===== config.mk =====
export PLATFORM = ihp-sg13g2
export DESIGN_NAME = mem_bus_arbiter
export DESIGN_NICKNAME = d
export VERILOG_FILES = /design/src/rtl/mem_bus_arbiter_pkg.sv /design/src/rtl/mem_bus_arbiter.sv
export SDC_FILE = /design/constraint.sdc
export NUM_CORES = 1
export LEC_CHECK = 0
export ABC_AREA = 1
export BUFFER_PORTS_ARGS = -buffer_cell sg13g2_buf_2
export CORE_MARGIN = 20
export CORE_UTILIZATION = 50
export CTS_CLUSTER_DIAMETER = 120
export DETAILED_ROUTE_END_ITERATION = 8
export GPL_ROUTABILITY_DRIVEN = 0
export PLACE_DENSITY = 0.93
export SYNTH_ARGS = -nofsm -noshare
export SYNTH_HDL_FRONTEND = slang
export SYNTH_SLANG_ARGS = --single-unit

===== constraint.sdc =====
create_clock -name clock -period 2.7 [get_ports clock]
set_input_delay 0.27 -clock clock [delete_from_list [all_inputs] [get_ports clock]]
set_output_delay 0.27 -clock clock [all_outputs]
set_load 0.02 [all_outputs]

===== src/rtl/mem_bus_arbiter_pkg.sv =====
// Shared types and constants for the fetch/data memory bus arbiter.
// The state encodings and owner-select codes are imported by the arbiter top.
package mem_bus_arbiter_pkg;

    typedef enum logic [1:0] {
        ARB_IDLE   = 2'd0,
        ARB_BUSY_I = 2'd1,
        ARB_BUSY_D = 2'd2
    } arb_state_t;

    localparam logic CTL_ARB_OWNER_I = 1'b0;
    localparam logic CTL_ARB_OWNER_D = 1'b1;

    function automatic logic [3:0] sat_inc4(input logic [3:0] val, input logic [3:0] lim);
        return (val >= lim) ? lim : val + 4'd1;
    endfunction

endpackage


===== src/rtl/mem_bus_arbiter.sv =====
// Arbitrates the fetch and data ports onto one variable-latency memory bus.
// Data wins ties unless fetch has been starved; in-flight accesses can time out.
//
//   state      | meaning
//   ARB_IDLE   | bus idle, arbitration on the next edge
//   ARB_BUSY_I | fetch transaction waiting for m_ack
//   ARB_BUSY_D | data transaction waiting for m_ack
module mem_bus_arbiter
    import mem_bus_arbiter_pkg::*;
#(
    parameter int ADDR_W       = 32,
    parameter int DATA_W       = 32,
    parameter int STARVE_LIMIT = 4,
    parameter int TIMEOUT      = 255
) (
    input  logic                clock,
    input  logic                reset_n,
    input  logic                i_req,
    input  logic [ADDR_W-1:0]   i_addr,
    output logic                i_ready,
    output logic [DATA_W-1:0]   i_rdata,
    input  logic                d_req,
    input  logic                d_we,
    input  logic [DATA_W/8-1:0] d_be,
    input  logic [ADDR_W-1:0]   d_addr,
    input  logic [DATA_W-1:0]   d_wdata,
    output logic                d_ready,
    output logic [DATA_W-1:0]   d_rdata,
    output logic                m_req,
    output logic                m_we,
    output logic [DATA_W/8-1:0] m_be,
    output logic [ADDR_W-1:0]   m_addr,
    output logic [DATA_W-1:0]   m_wdata,
    input  logic                m_ack,
    input  logic [DATA_W-1:0]   m_rdata,
    output logic                bus_error,
    output logic                busy
);

    localparam logic [3:0] STARVE_MAX = 4'(STARVE_LIMIT);
    localparam logic [7:0] TO_LAST    = 8'((TIMEOUT == 0) ? 0 : TIMEOUT - 1);
    localparam logic       TO_EN      = (TIMEOUT != 0);

    arb_state_t          r_state, w_state_nxt;
    logic [3:0]          r_starve_cnt;
    logic [7:0]          r_to_cnt;
    logic                r_m_req;
    logic                r_m_we;
    logic [DATA_W/8-1:0] r_m_be;
    logic [ADDR_W-1:0]   r_m_addr;
    logic [DATA_W-1:0]   r_m_wdata;

    logic w_busy;
    logic w_ack;
    logic w_expire;
    logic w_done;
    logic w_grant_d;
    logic w_grant_i;
    logic w_sel;

    always_comb begin
        w_busy    = (r_state != ARB_IDLE);
        w_ack     = w_busy && m_ack;
        // A coincident ack takes precedence over expiry.
        w_expire  = TO_EN && w_busy && !m_ack && (r_to_cnt == TO_LAST);
        w_done    = w_ack || w_expire;
        w_grant_d = (r_state == ARB_IDLE) && d_req && (!i_req || (r_starve_cnt < STARVE_MAX));
        w_grant_i = (r_state == ARB_IDLE) && !w_grant_d && i_req;
        w_sel     = w_grant_d ? CTL_ARB_OWNER_D : CTL_ARB_OWNER_I;
    end

    always_comb begin
        w_state_nxt = r_state;
        case (r_state)
            ARB_IDLE: begin
                if (w_grant_d)      w_state_nxt = ARB_BUSY_D;
                else if (w_grant_i) w_state_nxt = ARB_BUSY_I;
            end
            ARB_BUSY_I, ARB_BUSY_D: begin
                if (w_done) w_state_nxt = ARB_IDLE;
            end
            default: w_state_nxt = ARB_IDLE;
        endcase
    end

    always_ff @(posedge clock or negedge reset_n) begin
        if (!reset_n) begin
            r_state <= ARB_IDLE;
        end else begin
            r_state <= w_state_nxt;
        end
    end

    always_ff @(posedge clock or negedge reset_n) begin
        if (!reset_n) begin
            r_starve_cnt <= '0;
            r_to_cnt     <= '0;
            r_m_req      <= 1'b0;
            r_m_we       <= 1'b0;
            r_m_be       <= '0;
            r_m_addr     <= '0;
            r_m_wdata    <= '0;
        end else begin
            if (w_grant_d || w_grant_i) begin
                r_to_cnt <= '0;
                r_m_req  <= 1'b1;
                if (w_sel == CTL_ARB_OWNER_D) begin
                    r_m_we    <= d_we;
                    r_m_be    <= d_we ? d_be : '1;
                    r_m_addr  <= d_addr;
                    r_m_wdata <= d_wdata;
                end else begin
                    r_m_we    <= 1'b0;
                    r_m_be    <= '1;
                    r_m_addr  <= i_addr;
                    r_m_wdata <= '0;
                end
            end else if (w_busy) begin
                if (w_done) begin
                    r_m_req <= 1'b0;
                end else if (r_to_cnt != 8'hFF) begin
                    r_to_cnt <= r_to_cnt + 8'd1;
                end
            end

            if (w_grant_i) begin
                r_starve_cnt <= '0;
            end else if (w_grant_d && i_req) begin
                r_starve_cnt <= sat_inc4(r_starve_cnt, STARVE_MAX);
            end
        end
    end

    always_comb begin
        busy      = w_busy;
        m_req     = r_m_req;
        m_we      = r_m_we;
        m_be      = r_m_be;
        m_addr    = r_m_addr;
        m_wdata   = r_m_wdata;
        bus_error = w_expire;
        i_ready   = (r_state == ARB_BUSY_I) && w_done;
        d_ready   = (r_state == ARB_BUSY_D) && w_done;
        i_rdata   = ((r_state == ARB_BUSY_I) && w_ack) ? m_rdata : '0;
        d_rdata   = ((r_state == ARB_BUSY_D) && w_ack) ? m_rdata : '0;
    end

endmodule

===== ihp-sg13g2_excerpts/config.mk =====
# Some lines of ihp-sg13g2/config.mk
# A value set with ?= is a default, which the design's own settings replace.
export DONT_USE_CELLS += \
sg13g2_lgcp_1 \
sg13g2_sighold \
sg13g2_slgcp_1 \
sg13g2_dfrbp_2
export IO_PLACER_V ?= Metal2
export IO_PLACER_H ?= Metal3
export MIN_ROUTING_LAYER    ?= Metal2
export MAX_ROUTING_LAYER    ?= Metal5

===== ihp-sg13g2_excerpts/tech.lef =====
# Some lines of ihp-sg13g2/lef/sg13g2_tech.lef
LAYER Metal1
  TYPE ROUTING ;
  DIRECTION HORIZONTAL ;
  PITCH 0.42 ;
  WIDTH 0.16 ;
END Metal1
LAYER Metal2
  TYPE ROUTING ;
  DIRECTION VERTICAL ;
  PITCH 0.48 ;
  WIDTH 0.20 ;
END Metal2
LAYER Metal3
  TYPE ROUTING ;
  DIRECTION HORIZONTAL ;
  PITCH 0.42 ;
  WIDTH 0.20 ;
END Metal3
LAYER Metal4
  TYPE ROUTING ;
  DIRECTION VERTICAL ;
  PITCH 0.48 ;
  WIDTH 0.20 ;
END Metal4
LAYER Metal5
  TYPE ROUTING ;
  DIRECTION HORIZONTAL ;
  PITCH 0.42 ;
  WIDTH 0.20 ;
END Metal5
# Some lines of ihp-sg13g2/lef/sg13g2_stdcell.lef
SITE CoreSite
  CLASS CORE ;
  SIZE 0.48 BY 3.78 ;
END CoreSite

===== ihp-sg13g2_excerpts/setRC.tcl =====
# Some lines of ihp-sg13g2/setRC.tcl
# Resistance in kohm and capacitance in pF, per um of wire. Final timing uses extracted values instead.
set_layer_rc -layer Metal2 -resistance 2.53519E-03 -capacitance 1.69121E-04
set_layer_rc -layer Metal3 -resistance 1.54329E-03 -capacitance 1.82832E-04
set_layer_rc -layer Metal4 -resistance 6.31424E-04 -capacitance 1.66454E-04
set_layer_rc -layer Metal5 -resistance 6.84051E-04 -capacitance 8.57431E-05
set_wire_rc -signal -resistance 2.07259E-03 -capacitance 1.73072E-04
set_wire_rc -clock -resistance 2.48603E-03 -capacitance 1.44812E-04

===== ihp-sg13g2_excerpts/cells.lib =====
/* Parts of the Liberty data used for synthesis and timing (excerpt, values as in the source).
   Cells: for some kinds of gate, the type with the most instances after synthesis of run 1. It also
   covers part of the worst setup path after layout of run 1. Delay tables are given for some arcs
   of that path. Everything else is left out. */
/* ihp-sg13g2/lib/sg13g2_stdcell_typ_1p20V_25C.lib */
library (sg13g2_stdcell_typ_1p20V_25C) {
  delay_model : table_lookup;
  capacitive_load_unit (1,pf);
  leakage_power_unit : "1pW";
  time_unit : "1ns";
  voltage_unit : "1V";
  nom_temperature : 25;
  nom_voltage : 1.2;
  operating_conditions (sg13g2_stdcell_typ_1p20V_25C) {
    process : 1;
    temperature : 25;
    voltage : 1.2;
  }
  lu_table_template (TIMING_DELAY_7x7ds1) {
    variable_1 : input_net_transition;
    variable_2 : total_output_net_capacitance;
  }
  cell (sg13g2_dfrbpq_1) {
    area : 48.9888;
    cell_leakage_power : 510.516;
    pin (Q) {
      direction : "output";
      function : "IQ";
      max_capacitance : 0.3;
    }
    pin (CLK) {
      direction : "input";
      capacitance : 0.00276968;
    }
    pin (D) {
      direction : "input";
      capacitance : 0.00141962;
    }
    pin (RESET_B) {
      direction : "input";
      capacitance : 0.00508666;
    }
    ff (IQ,IQN) {
      clear : "RESET_B'";
      clocked_on : "CLK";
      next_state : "D";
    }
  }
  cell (sg13g2_inv_1) {
    area : 5.4432;
    cell_leakage_power : 63.0032;
    pin (Y) {
      direction : "output";
      function : "!(A)";
      max_capacitance : 0.3;
      timing () {
        related_pin : "A";
        timing_sense : negative_unate;
        timing_type : combinational;
        cell_rise (TIMING_DELAY_7x7ds1) {
          index_1 ("0.0186, 0.0966, 0.174, 0.3294, 0.6408, 1.263, 2.5074");
          index_2 ("0.001, 0.0234, 0.039, 0.0648, 0.108, 0.18, 0.3");
          values ( \
            "0.0205647, 0.0848969, 0.128137, 0.199515, 0.318905, 0.518173, 0.849492", \
            "0.0398334, 0.127379, 0.172342, 0.243951, 0.363448, 0.563548, 0.894211", \
            "0.0494593, 0.16103, 0.211237, 0.285953, 0.405855, 0.604919, 0.93662", \
            "0.06145, 0.213087, 0.276414, 0.363301, 0.491278, 0.693125, 1.02497", \
            "0.0755205, 0.288689, 0.374069, 0.487653, 0.64212, 0.86334, 1.20383", \
            "0.0904964, 0.386189, 0.508826, 0.663145, 0.869187, 1.1435, 1.52963", \
            "0.103076, 0.507299, 0.680755, 0.904929, 1.19043, 1.56201, 2.05537" \
          );
        }
      }
    }
    pin (A) {
      direction : "input";
      capacitance : 0.00286745;
    }
  }
  cell (sg13g2_nand2_1) {
    area : 7.2576;
    cell_leakage_power : 81.2456;
    pin (Y) {
      direction : "output";
      function : "!(A*B)";
      max_capacitance : 0.3;
    }
    pin (A) {
      direction : "input";
      capacitance : 0.00288593;
    }
    pin (B) {
      direction : "input";
      capacitance : 0.00297812;
    }
  }
  cell (sg13g2_nand3_1) {
    area : 9.072;
    pin (Y) {
      direction : "output";
      function : "!(A*B*C)";
      max_capacitance : 0.3;
      timing () {
        related_pin : "A";
        timing_sense : negative_unate;
        timing_type : combinational;
        cell_fall (TIMING_DELAY_7x7ds1) {
          index_1 ("0.0186, 0.0966, 0.174, 0.3294, 0.6408, 1.263, 2.5074");
          index_2 ("0.001, 0.0234, 0.039, 0.0648, 0.108, 0.18, 0.3");
          values ( \
            "0.0439296, 0.180243, 0.273306, 0.426913, 0.684112, 1.11264, 1.82685", \
            "0.0694206, 0.217081, 0.310674, 0.464647, 0.722055, 1.15111, 1.86538", \
            "0.0856332, 0.252329, 0.347774, 0.502035, 0.759518, 1.18809, 1.90242", \
            "0.108146, 0.311207, 0.416124, 0.575859, 0.834069, 1.2623, 1.97746", \
            "0.140848, 0.401689, 0.527262, 0.708536, 0.98259, 1.41476, 2.12781", \
            "0.187646, 0.531913, 0.692326, 0.915855, 1.23504, 1.70455, 2.43509", \
            "0.254861, 0.712685, 0.926169, 1.21319, 1.61689, 2.17871, 2.99382" \
          );
        }
      }
    }
    pin (A) {
      direction : "input";
      capacitance : 0.00287977;
    }
    pin (B) {
      direction : "input";
      capacitance : 0.00300949;
    }
    pin (C) {
      direction : "input";
      capacitance : 0.00297917;
    }
  }
  cell (sg13g2_nor2_1) {
    area : 7.2576;
    cell_leakage_power : 82.9235;
    pin (Y) {
      direction : "output";
      function : "!(A+B)";
      max_capacitance : 0.3;
    }
    pin (A) {
      direction : "input";
      capacitance : 0.00304068;
    }
    pin (B) {
      direction : "input";
      capacitance : 0.00291906;
    }
  }
  cell (sg13g2_o21ai_1) {
    area : 9.072;
    cell_leakage_power : 126.64;
    pin (Y) {
      direction : "output";
      function : "!((A1+A2)*B1)";
      max_capacitance : 0.3;
    }
    pin (A1) {
      direction : "input";
      capacitance : 0.00337155;
    }
    pin (A2) {
      direction : "input";
      capacitance : 0.0033406;
    }
    pin (B1) {
      direction : "input";
      capacitance : 0.00320963;
    }
  }
}

; ---- Cells and area after synthesis of run 1, for the excerpt's cell types
[synth_cell_usage]
columns = cell, count, total_area_um2
row1 = nand2_1, 134, 972.5
row2 = dfrbpq_1, 83, 4066.1
row3 = inv_1, 83, 451.8
row4 = nor2_1, 78, 566.1
row5 = nand3_1, 74, 671.3
row6 = o21ai_1, 34, 308.4
row7 = types not in the excerpt (17), 71, 809.1
row8 = all cells, 557, 7845.3

; ---- Slew, load and delay along the final worst setup path of run 1
; Extracted parasitics: loads include the wires, and delays are computed at the effective capacitance, not at the whole load.
[layout_path_start]
path_kind = register to output
launch_clock_arrival_ns = 0.3264
[layout_path_arcs]
columns = cell, arc, edge_in_out, input_wire_delay_ns, input_transition_ns, load_pF, cell_delay_ns, out_arrival_ns
row1 = dfrbpq_1, CLK to Q, rise to fall, 0.0000, 0.0343, 0.0176, 0.2026, 0.5290
row2 = inv_1, A to Y, fall to rise, 0.0000, 0.0620, 0.0072, 0.0527, 0.5818
row3 = nand3_1, A to Y, rise to fall, 0.0000, 0.0438, 0.0167, 0.1498, 0.7316
row4 = buf_1, A to X, fall to fall, 0.0004, 0.1585, 0.0313, 0.1767, 0.9088
row5 = buf_1, A to X, fall to fall, 0.0003, 0.1037, 0.0346, 0.1688, 1.0779
row6 = buf_1, A to X, fall to fall, 0.0006, 0.1128, 0.0345, 0.1713, 1.2498
row7 = nor2_1, B to Y, fall to rise, 0.0000, 0.1126, 0.0049, 0.0866, 1.3364
row8 = buf_2, A to X, rise to rise, 0.0000, 0.0728, 0.0250, 0.1191, 1.4556
[layout_path_end]
arrival_time_ns = 1.4559
required_time_ns = 2.4300
slack_ns = 0.9741

==> results.json, run 1 <==
{
  "rrSetupSlack_ns": 1.20,
  "postSynthNetCount": 695,
  "period_needed_ns": 1.73,
  "cts_resized": 0,
  "grt_max_degree": 17,
  "fp.dieH_um": 165,
  "start_util": 0.520,
  "cts.root.buffer_cell": "sg13g2_buf_4",
  "synthesis.instances": 557,
  "netlist_area_um2": 7850,
  "ys_warn_count": 1,
  "detail-route-antenna-nets": 0,
  "cts_num_sinks": 83,
  "cap_violations": 0,
  "grt.overflow.total": 0,
  "synth_top_cell_by_area": "sg13g2_dfrbpq_1",
  "cp_arrival_ns": 1.46,
  "outcome": "finished with violations",
  "tritoncts_buffer_count": 17,
  "failed_checks": "max-fanout violations",
  "hold-path-endpoint": "m_wdata[26]",
  "worst_path_depth": 7,
  "detailedRoute.firstPassIterationCount": 4,
  "ctsLongestPathBuffers": 2,
  "wire_length_per_cell_um": 25.5,
  "rows": 32,
  "slowest_cell_delay_on_critical_path_ns": 0.20,
  "final_hold_viol_count": 0,
  "worst_setup_path_start_kind": "flop",
  "fp.dieW_um": 165,
  "hp-class": "in2reg",
  "taps": 0,
  "global_route_wire_length_before_repair_um": 31700,
  "master_of_the_slowest_instance_on_the_critical_path": "sg13g2_dfrbpq_1",
  "setup_viol_count_final": 0,
  "grt_pass1_vias": 4353,
  "commonest_cells_in_the_netlist": "134 x sg13g2_nand2_1, 83 x sg13g2_dfrbpq_1, 83 x sg13g2_inv_1, 78 x sg13g2_nor2_1, 74 x sg13g2_nand3_1",
  "drv_fanout": 1,
  "rr_startpoint": "r_state[1]",
  "synth-seq-cells": 83,
  "final-max-slew-violation-count": 0,
  "timing.reg2reg.worst_path_depth": 9,
  "setup.worst_path.end_class": "output port",
  "fin_total_pwr_mw": 5.22,
  "cts_setup_buffers": 0,
  "fin_tns_setup_ns": 0,
  "pwr_density_cell_nw_per_um2": 483,
  "placed_cell_area_um2": 10300,
  "synth.lib_cells_used.distinct": 23,
  "syn-mean-instance-area_um2": 14.1,
  "total_drc_errors_in_the_routed_layout": 0,
  "routed-via-count": 4558,
  "worst-path-max-fanout": 8,
  "route.detailed.vias_per_inst": 5.16,
  "clkTransAtPathRegs_ns": 0.03,
  "dieArea_um2": 27300,
  "skew_ns": 0.00478,
  "place.detailed.hpwl_um": 19300,
  "period_share": 0.639,
  "clock.fmax_mhz": 579,
  "path_buf_inv": 5,
  "seqCellArea_um2": 4070,
  "cts.hold.buffers_added": 0,
  "cp_data_required_time_ns": 2.43,
  "floorplan.io_pins": 276,
  "timing.critical_path.cells": "inv_1 -> nand3_1 -> buf_1 -> buf_1 -> buf_1 -> nor2_1 -> buf_2",
  "worstSkewPairLatency_ns": 0.33,
  "totalWireLength_um": 22500,
  "io_buffers": 275,
  "worst_path_most_repeated_cell": "sg13g2_buf_1",
  "floorplan.core_area_um2": 15100,
  "min_from": "d_wdata[26]",
  "critical-path-top-delay-family": "buffers and inverters",
  "multi_input_area_um2": 2910,
  "rsz_0062_raised_after_global_routing": "no",
  "path_class": "reg2out",
  "synth_most_common_cell": "sg13g2_nand2_1",
  "layout-area-overhead-vs-synth_pct": 37.7,
  "synth_seq_area_share": 0.518,
  "cts_tree": "built",
  "slew_headroom": 0.890,
  "diodes": 0,
  "cts_max_level": 4,
  "drive_above_1_share": 0.347,
  "final_design_area_no_fill_um2": 10800,
  "total_leakage_power_nw": 342,
  "ys.flop_type": "sg13g2_dfrbpq_1",
  "holdPathStages": 3,
  "timing.rr.end": "m_wdata[4]",
  "grt_antenna_before_repair": 0,
  "dr.first_iter.drc_count": 254,
  "vdd_drop_max_v": 0.0129,
  "global_route_usage_sum": 0.106,
  "worst_slew_pin_slew_ns": 0.277,
  "post_synth_main_area_contributors": "sg13g2_dfrbpq_1 52%, sg13g2_nand2_1 12%, sg13g2_nand3_1 8.6%, sg13g2_nor2_1 7.2%, sg13g2_inv_1 5.8%",
  "num-fill-cells": 744,
  "yosysTopAreaCellShare": 0.518,
  "final_nets": 1011
}
## sequential cells by signal, summed over array words and instances, names as in the netlist
register,count
r_starve_cnt,3
m_wdata,32
m_be,4
m_req,1
r_to_cnt,8
m_addr,32
m_we,1
r_state,2
## worst reg2reg max path, stage delays in order (launching register included)
cell             delay (ns)
sg13g2_dfrbpq_1        0.20
sg13g2_nor2_2          0.14
sg13g2_inv_4           0.07
sg13g2_nor2_2          0.14
sg13g2_inv_4           0.06
sg13g2_nand2_1         0.15
sg13g2_buf_1           0.18
sg13g2_buf_1           0.15
sg13g2_buf_1           0.20
sg13g2_o21ai_1         0.09
## layer usage
layer / vias to the layer above / GRT usage / routed length, um
Metal4: 2 / 0.00236 / 942
Metal2: 2024 / 0.277 / 11800
Metal3: 97 / 0.159 / 9780
Metal5: - / 0 / 3
Metal1: 2435 / - / -
## worst max path at each step
stage,to,slack (ns),startpoint
6_report,d_rdata[29],0.97,r_state[0]
3_5_place_dp,m_addr[16],1.16,d_req
5_1_grt,d_rdata[23],0.80,r_state[0]
3_3_place_gp,d_rdata[23],1.23,m_ack
2_1_floorplan,d_rdata[10],1.69,m_ack
4_1_cts,d_rdata[23],0.93,r_state[0]
## cell usage in the layout, fill, tap and decap left out, types with 4 or more instances in the layout
master             n
sg13g2_nor2_1     78
sg13g2_a21oi_1     9
sg13g2_a22oi_1     4
sg13g2_o21ai_1    34
sg13g2_inv_1      96
sg13g2_nor2_2      6
sg13g2_nand3_1    74
sg13g2_nand2_2     5
sg13g2_nand2_1   134
sg13g2_dfrbpq_1   83
sg13g2_buf_1      54
sg13g2_buf_2     275
sg13g2_buf_8      16
## layout make-up
type | count | area share
sequential | 83 | 0.376
multi-input combinational | 357 | 0.270
timing repair buffer | 329 | 0.267
inverter | 85 | 0.0438
clock buffer | 17 | 0.0363
clock inverter | 13 | 0.00655
## where the power goes
part / total [mW] / internal (mW) / switching (mW)
Combinational: 1.83 / 0.668 / 1.17
Sequential: 2.60 / 2.42 / 0.182
Clock: 0.784 / 0.461 / 0.323
Total: 5.22 / 3.55 / 1.67
## cell families after synthesis
kind of cell / after synthesis / synth area share
buffers and inverters: 117 / 0.110
xor gates and xnor gates: 2 / 0.00370
AOI/OAI and AO/OA: 50 / 0.0601
DFF: 83 / 0.518
and+or+nand+nor: 305 / 0.308
## metrics by stage
step / hold WS [ns] / util / std cells / worst slack [ns]
finish: 0.0997 / 0.716 / 884 / 0.974
global route: 0.0707 / 0.716 / 884 / 0.805
CTS: 0.0884 / 0.716 / 884 / 0.933
detailed placement: 0.288 / 0.685 / 854 / 1.16
global placement: 0.280 / 0.685 / 854 / 1.23
floorplan: 0.267 / - / 557 / 1.69
Note: power is estimated with default switching activity, not from simulation.
==> inputs of run 2 (changes only) <==
CORE_UTILIZATION = 42   (was 50)
PLACE_DENSITY = 0.84   (was 0.93)
clock period = 1.5 ns   (was 2.7 ns; I/O delays follow)
==> results.json, run 2 (same netlist as run 1, synthesis figures left out) <==
{
  "cts_num_sinks": 83,
  "hp-class": "in2reg",
  "tritoncts_buffer_count": 17,
  "layout-area-overhead-vs-synth_pct": 53.9,
  "ctsLongestPathBuffers": 2,
  "vdd_drop_max_v": 0.0150,
  "period_share": 0.883,
  "floorplan.io_pins": 276,
  "timing.reg2reg.worst_path_depth": 7,
  "rows": 35,
  "num-fill-cells": 886,
  "slowest_cell_delay_on_critical_path_ns": 0.21,
  "total_leakage_power_nw": 469,
  "setup.worst_path.end_class": "output port",
  "cp_data_required_time_ns": 1.35,
  "worst_setup_path_start_kind": "flop",
  "route.detailed.vias_per_inst": 5.32,
  "cap_violations": 0,
  "worst_hold_slack_ns": 0.0115,
  "clock.fmax_mhz": 755,
  "wire_length_per_cell_um": 26.7,
  "setup_viol_count_final": 0,
  "start_util": 0.435,
  "combPwrFrac": 0.364,
  "power.sequential.fraction": 0.487,
  "critical-path-top-delay-family": "simple AND/OR/NAND/NOR gates",
  "rr_startpoint": "r_state[1]",
  "timing.rr.end": "m_addr[23]",
  "path_buf_inv": 2,
  "dr.first_iter.drc_count": 339,
  "power.share.switching": 0.324,
  "grt_antenna_before_repair": 0,
  "power_report.internal_total_mw": 6.53,
  "layout_common_cells": "278 x sg13g2_buf_2, 134 x sg13g2_nand2_1, 96 x sg13g2_inv_1, 83 x sg13g2_dfrbpq_1, 78 x sg13g2_nor2_1",
  "cts.root.buffer_cell": "sg13g2_buf_4",
  "timing.critical_path.cells": "nand2_1 -> nor2_1 -> nand2_2 -> nand2_2 -> inv_1 -> nor2_1 -> buf_2",
  "mostFrequentLayoutCell": "sg13g2_buf_2",
  "detail-route-antenna-nets": 0,
  "switchingPower_mw": 3.13,
  "final_nets": 1093,
  "total_drc_errors_in_the_routed_layout": 0,
  "diodes": 0,
  "totalWireLength_um": 25800,
  "taps": 0,
  "rrSetupSlack_ns": 0.20,
  "drv_fanout": 1,
  "holdPathStages": 3,
  "master_of_the_slowest_instance_on_the_critical_path": "sg13g2_dfrbpq_1",
  "detailedRoute.firstPassIterationCount": 4,
  "min_from": "d_addr[1]",
  "fin_tns_setup_ns": 0,
  "fp.dieW_um": 177,
  "floorplan.core_area_um2": 18000,
  "hold-path-endpoint": "m_addr[1]",
  "worstSkewPairLatency_ns": 0.33,
  "cts_tree": "built",
  "drive_above_1_share": 0.327,
  "routed-via-count": 5138,
  "dieArea_um2": 31200,
  "failed_checks": "max-fanout violations",
  "placed_cell_area_um2": 10400,
  "final_design_area_no_fill_um2": 12100,
  "final_hold_viol_count": 0,
  "slew_headroom": 0.904,
  "final-max-slew-violation-count": 0,
  "grt.overflow.total": 0,
  "pwr_density_cell_nw_per_um2": 800,
  "path_class": "reg2out",
  "power_share_of_the_clock_group": 0.149,
  "skew_ns": 0.00236,
  "global_route_wire_length_before_repair_um": 36900,
  "grt_max_degree": 17,
  "worst_slew_pin_slew_ns": 0.240,
  "io_buffers": 275,
  "period_needed_ns": 1.32,
  "clkTransAtPathRegs_ns": 0.03,
  "worst-path-max-fanout": 4,
  "rsz_0062_raised_after_global_routing": "no",
  "place.detailed.hpwl_um": 19500,
  "outcome": "finished with violations",
  "cts_max_level": 4,
  "global_route_usage_sum": 0.107,
  "cp_arrival_ns": 1.17,
  "grt_pass1_vias": 4920,
  "fin_total_pwr_mw": 9.66,
  "fp.dieH_um": 177
}
run 2: cell types whose count changed in the layout (fill, tap and decap cells not counted), sizes merged:
| cell | before | now |
|---|---|---|
| buf | 346 | 360 |
| dlygate4sd3 | 0 | 68 |
run 2: what timing repair did:
action	4_1_cts	5_1_grt
endpoints found under the hold margin	51	4
endpoints found under the setup margin	8	0
gates resized for setup	0	0
setup buffers	5	0
hold buffers	61	7
run 2: worst max path at each step:
stage | start | cells past startpoint | end
after global routing | r_to_cnt[2] | 7 | d_ready
after floorplan | r_state[1] | 8 | m_we
final | r_to_cnt[2] | 7 | d_ready
after global placement | r_state[1] | 7 | m_addr[26]
after detailed placement | r_state[0] | 7 | m_addr[26]
after CTS | r_to_cnt[2] | 7 | d_ready
run 2: layer usage:
layer	wire [um]	vias to the layer above	GRT usage
Metal1	-	2599	-
Metal3	10900	194	0.153
Metal2	13800	2345	0.289
Metal5	0	-	0
Metal4	1080	0	0.00337
run 2: power by group through the flow:
stage | registers [mW] | clock network (mW) | logic [mW]
3_3_place_gp | 4.69 | 0 | 3.29
6_report | 4.70 | 1.44 | 3.51
3_5_place_dp | 4.71 | 0 | 3.35
5_1_grt | 4.77 | 1.56 | 3.82
2_1_floorplan | 5.17 | 0 | 1.53
4_1_cts | 4.69 | 1.47 | 3.47
run 2: per-stage QoR:
step | setup WS, ns | instances | utilization
6_report | 0.175 | 966 | 0.669
2_1_floorplan | 0.530 | 557 | -
4_1_cts | 0.159 | 959 | 0.663
5_1_grt | 0.0706 | 966 | 0.669
3_5_place_dp | 0.225 | 863 | 0.579
3_3_place_gp | 0.244 | 863 | 0.579
run 2: final cells by class:
class                   count  area, um2  share of cell area
repair buffers            411       4160               0.344
flip-flops and latches     83       4070               0.337
multi-input cells         357       2910               0.241
inverters                  85        474              0.0392
clock buffers              17        392              0.0325
clock inverters            13       70.8             0.00586
run 2: worst min-delay path: cells and delay by family:
| kind | cells | cell delay, ns |
|---|---|---|
| and+or+nand+nor | 2 | 0.10 |
| buffers and inverters | 1 | 0.06 |
==> inputs of run 3 (changes only) <==
CORE_MARGIN = 22   (was 20)
MAX_ROUTING_LAYER = Metal4   (was not set)
==> results.json, run 3 (same netlist as run 1, synthesis figures left out) <==
{
  "final-max-slew-violation-count": 0,
  "wire_length_per_cell_um": 27.8,
  "grt_max_degree": 17,
  "master_of_the_slowest_instance_on_the_critical_path": "sg13g2_dfrbpq_1",
  "fin_total_pwr_mw": 9.66,
  "rsz_0062_raised_after_global_routing": "no",
  "total_leakage_power_nw": 474,
  "outcome": "finished with violations",
  "setup.worst_path.end_class": "flop",
  "routed-via-count": 5145,
  "path_class": "reg2reg",
  "failed_checks": "max-fanout violations",
  "grt.overflow.total": 0,
  "setup_slack_ns": 0.127,
  "cts_num_sinks": 83,
  "pre_cts_slack_ns": 0.228,
  "worst_setup_path_start_kind": "flop",
  "cts.root.buffer_cell": "sg13g2_buf_4",
  "cts_max_level": 4,
  "grt_pass1_vias": 4846,
  "setup_viol_count_final": 0,
  "taps": 0,
  "skew_ns": 0.00577,
  "diodes": 0,
  "place.detailed.hpwl_um": 20200,
  "detail-route-antenna-nets": 0,
  "global_route_wire_length_before_repair_um": 37700,
  "period_needed_ns": 1.37,
  "period_share": 0.916,
  "final_design_area_no_fill_um2": 12100,
  "global_route_usage_sum": 0.145,
  "clock.fmax_mhz": 728,
  "drive_above_1_share": 0.326,
  "fp.dieH_um": 181,
  "slowest_cell_delay_on_critical_path_ns": 0.21,
  "dieArea_um2": 32600,
  "final_nets": 1091,
  "slew_headroom": 0.902,
  "mostFrequentLayoutCell": "sg13g2_buf_2",
  "rr_startpoint": "r_state[1]",
  "floorplan.io_pins": 276,
  "timing.critical_path.cells": "nor2_2 -> inv_4 -> nor2_2 -> buf_1 -> buf_1 -> nand2_1 -> inv_1 -> a21o_1",
  "worst-path-max-fanout": 8,
  "final_hold_viol_count": 0,
  "tritoncts_buffer_count": 17,
  "start_util": 0.435,
  "worst_slew_pin_slew_ns": 0.247,
  "rrSetupSlack_ns": 0.13,
  "route.detailed.vias_per_inst": 5.34,
  "cap_violations": 0,
  "num-fill-cells": 878,
  "vdd_drop_max_v": 0.0185,
  "io_buffers": 275,
  "fp.dieW_um": 181,
  "hp-class": "in2reg",
  "floorplan.core_area_um2": 18000,
  "fin_tns_setup_ns": 0,
  "drv_fanout": 1,
  "worstSkewPairLatency_ns": 0.34,
  "cp_data_required_time_ns": 1.72,
  "cp_arrival_ns": 1.59,
  "pwr_density_cell_nw_per_um2": 799,
  "total_drc_errors_in_the_routed_layout": 0,
  "critPathLaunch": "r_state[1]",
  "cts_tree": "built",
  "layout_common_cells": "278 x sg13g2_buf_2, 134 x sg13g2_nand2_1, 96 x sg13g2_inv_1, 83 x sg13g2_dfrbpq_1, 78 x sg13g2_nor2_1",
  "placed_cell_area_um2": 10400,
  "clkTransAtPathRegs_ns": 0.04,
  "layout-area-overhead-vs-synth_pct": 54.1,
  "grt_antenna_before_repair": 0,
  "min_from": "i_addr[29]",
  "dr.first_iter.drc_count": 400,
  "detailedRoute.firstPassIterationCount": 4,
  "ctsLongestPathBuffers": 2,
  "totalWireLength_um": 26800,
  "rows": 35,
  "post-route-util": 0.670
}
[run 3: final cells by class]
cell class,instances,area (um2),share of cell area
inverters,85,474,0.0392
multi-input cells,357,2910,0.241
clock inverters,13,70.8,0.00585
flip-flops and latches,83,4070,0.336
clock buffers,17,392,0.0324
repair buffers,409,4170,0.345
[run 3: metal layers]
| metal | share of wire | GRT usage | vias up | wire length, um |
|---|---|---|---|---|
| Metal1 | - | - | 2593 | - |
| Metal3 | 0.41 | 0.152 | 209 | 11000 |
| Metal4 | 0.061 | 0.00601 | 0 | 1640 |
| Metal5 | 0 | - | - | 0 |
| Metal2 | 0.53 | 0.276 | 2343 | 14100 |
[run 3: metrics by stage]
step / hold slack (ns) / cells
after global placement: 0.286 / 858
after CTS: 0.000322 / 941
after detailed placement: 0.288 / 858
final: 0.0167 / 964
after floorplan: 0.247 / 557
after global routing: -0.00378 / 964
[run 3: path summary, 6_finish.rpt]
kind,endpoint,depth (start not counted)
min in group asynchronous,m_wdata[26],1
hold / removal,m_addr[29],3
setup reg to reg,m_we,8
setup / recovery,m_we,8
max in group asynchronous,m_addr[9],3
hold reg to reg,r_starve_cnt[1],2
[run 3: critical path, delay by kind of cell (launching register included)]
kind	cells	cell delay (ns)
compound gates	1	0.10
simple gates	3	0.39
flops	1	0.21
buf+inv	4	0.55
[run 3: power breakdown]
part | switching, mW | total [mW] | internal [mW]
registers | 0.354 | 4.71 | 4.35
clock network | 0.618 | 1.45 | 0.830
logic | 2.18 | 3.51 | 1.33
total | 3.15 | 9.66 | 6.51
[run 3: timing repair]
action                                  4_1_cts  5_1_grt
endpoints found under the setup margin        0       45
resized for setup                             0        0
hold buffers                                 53       21
endpoints found under the hold margin        51       17
setup buffers                                 0        2
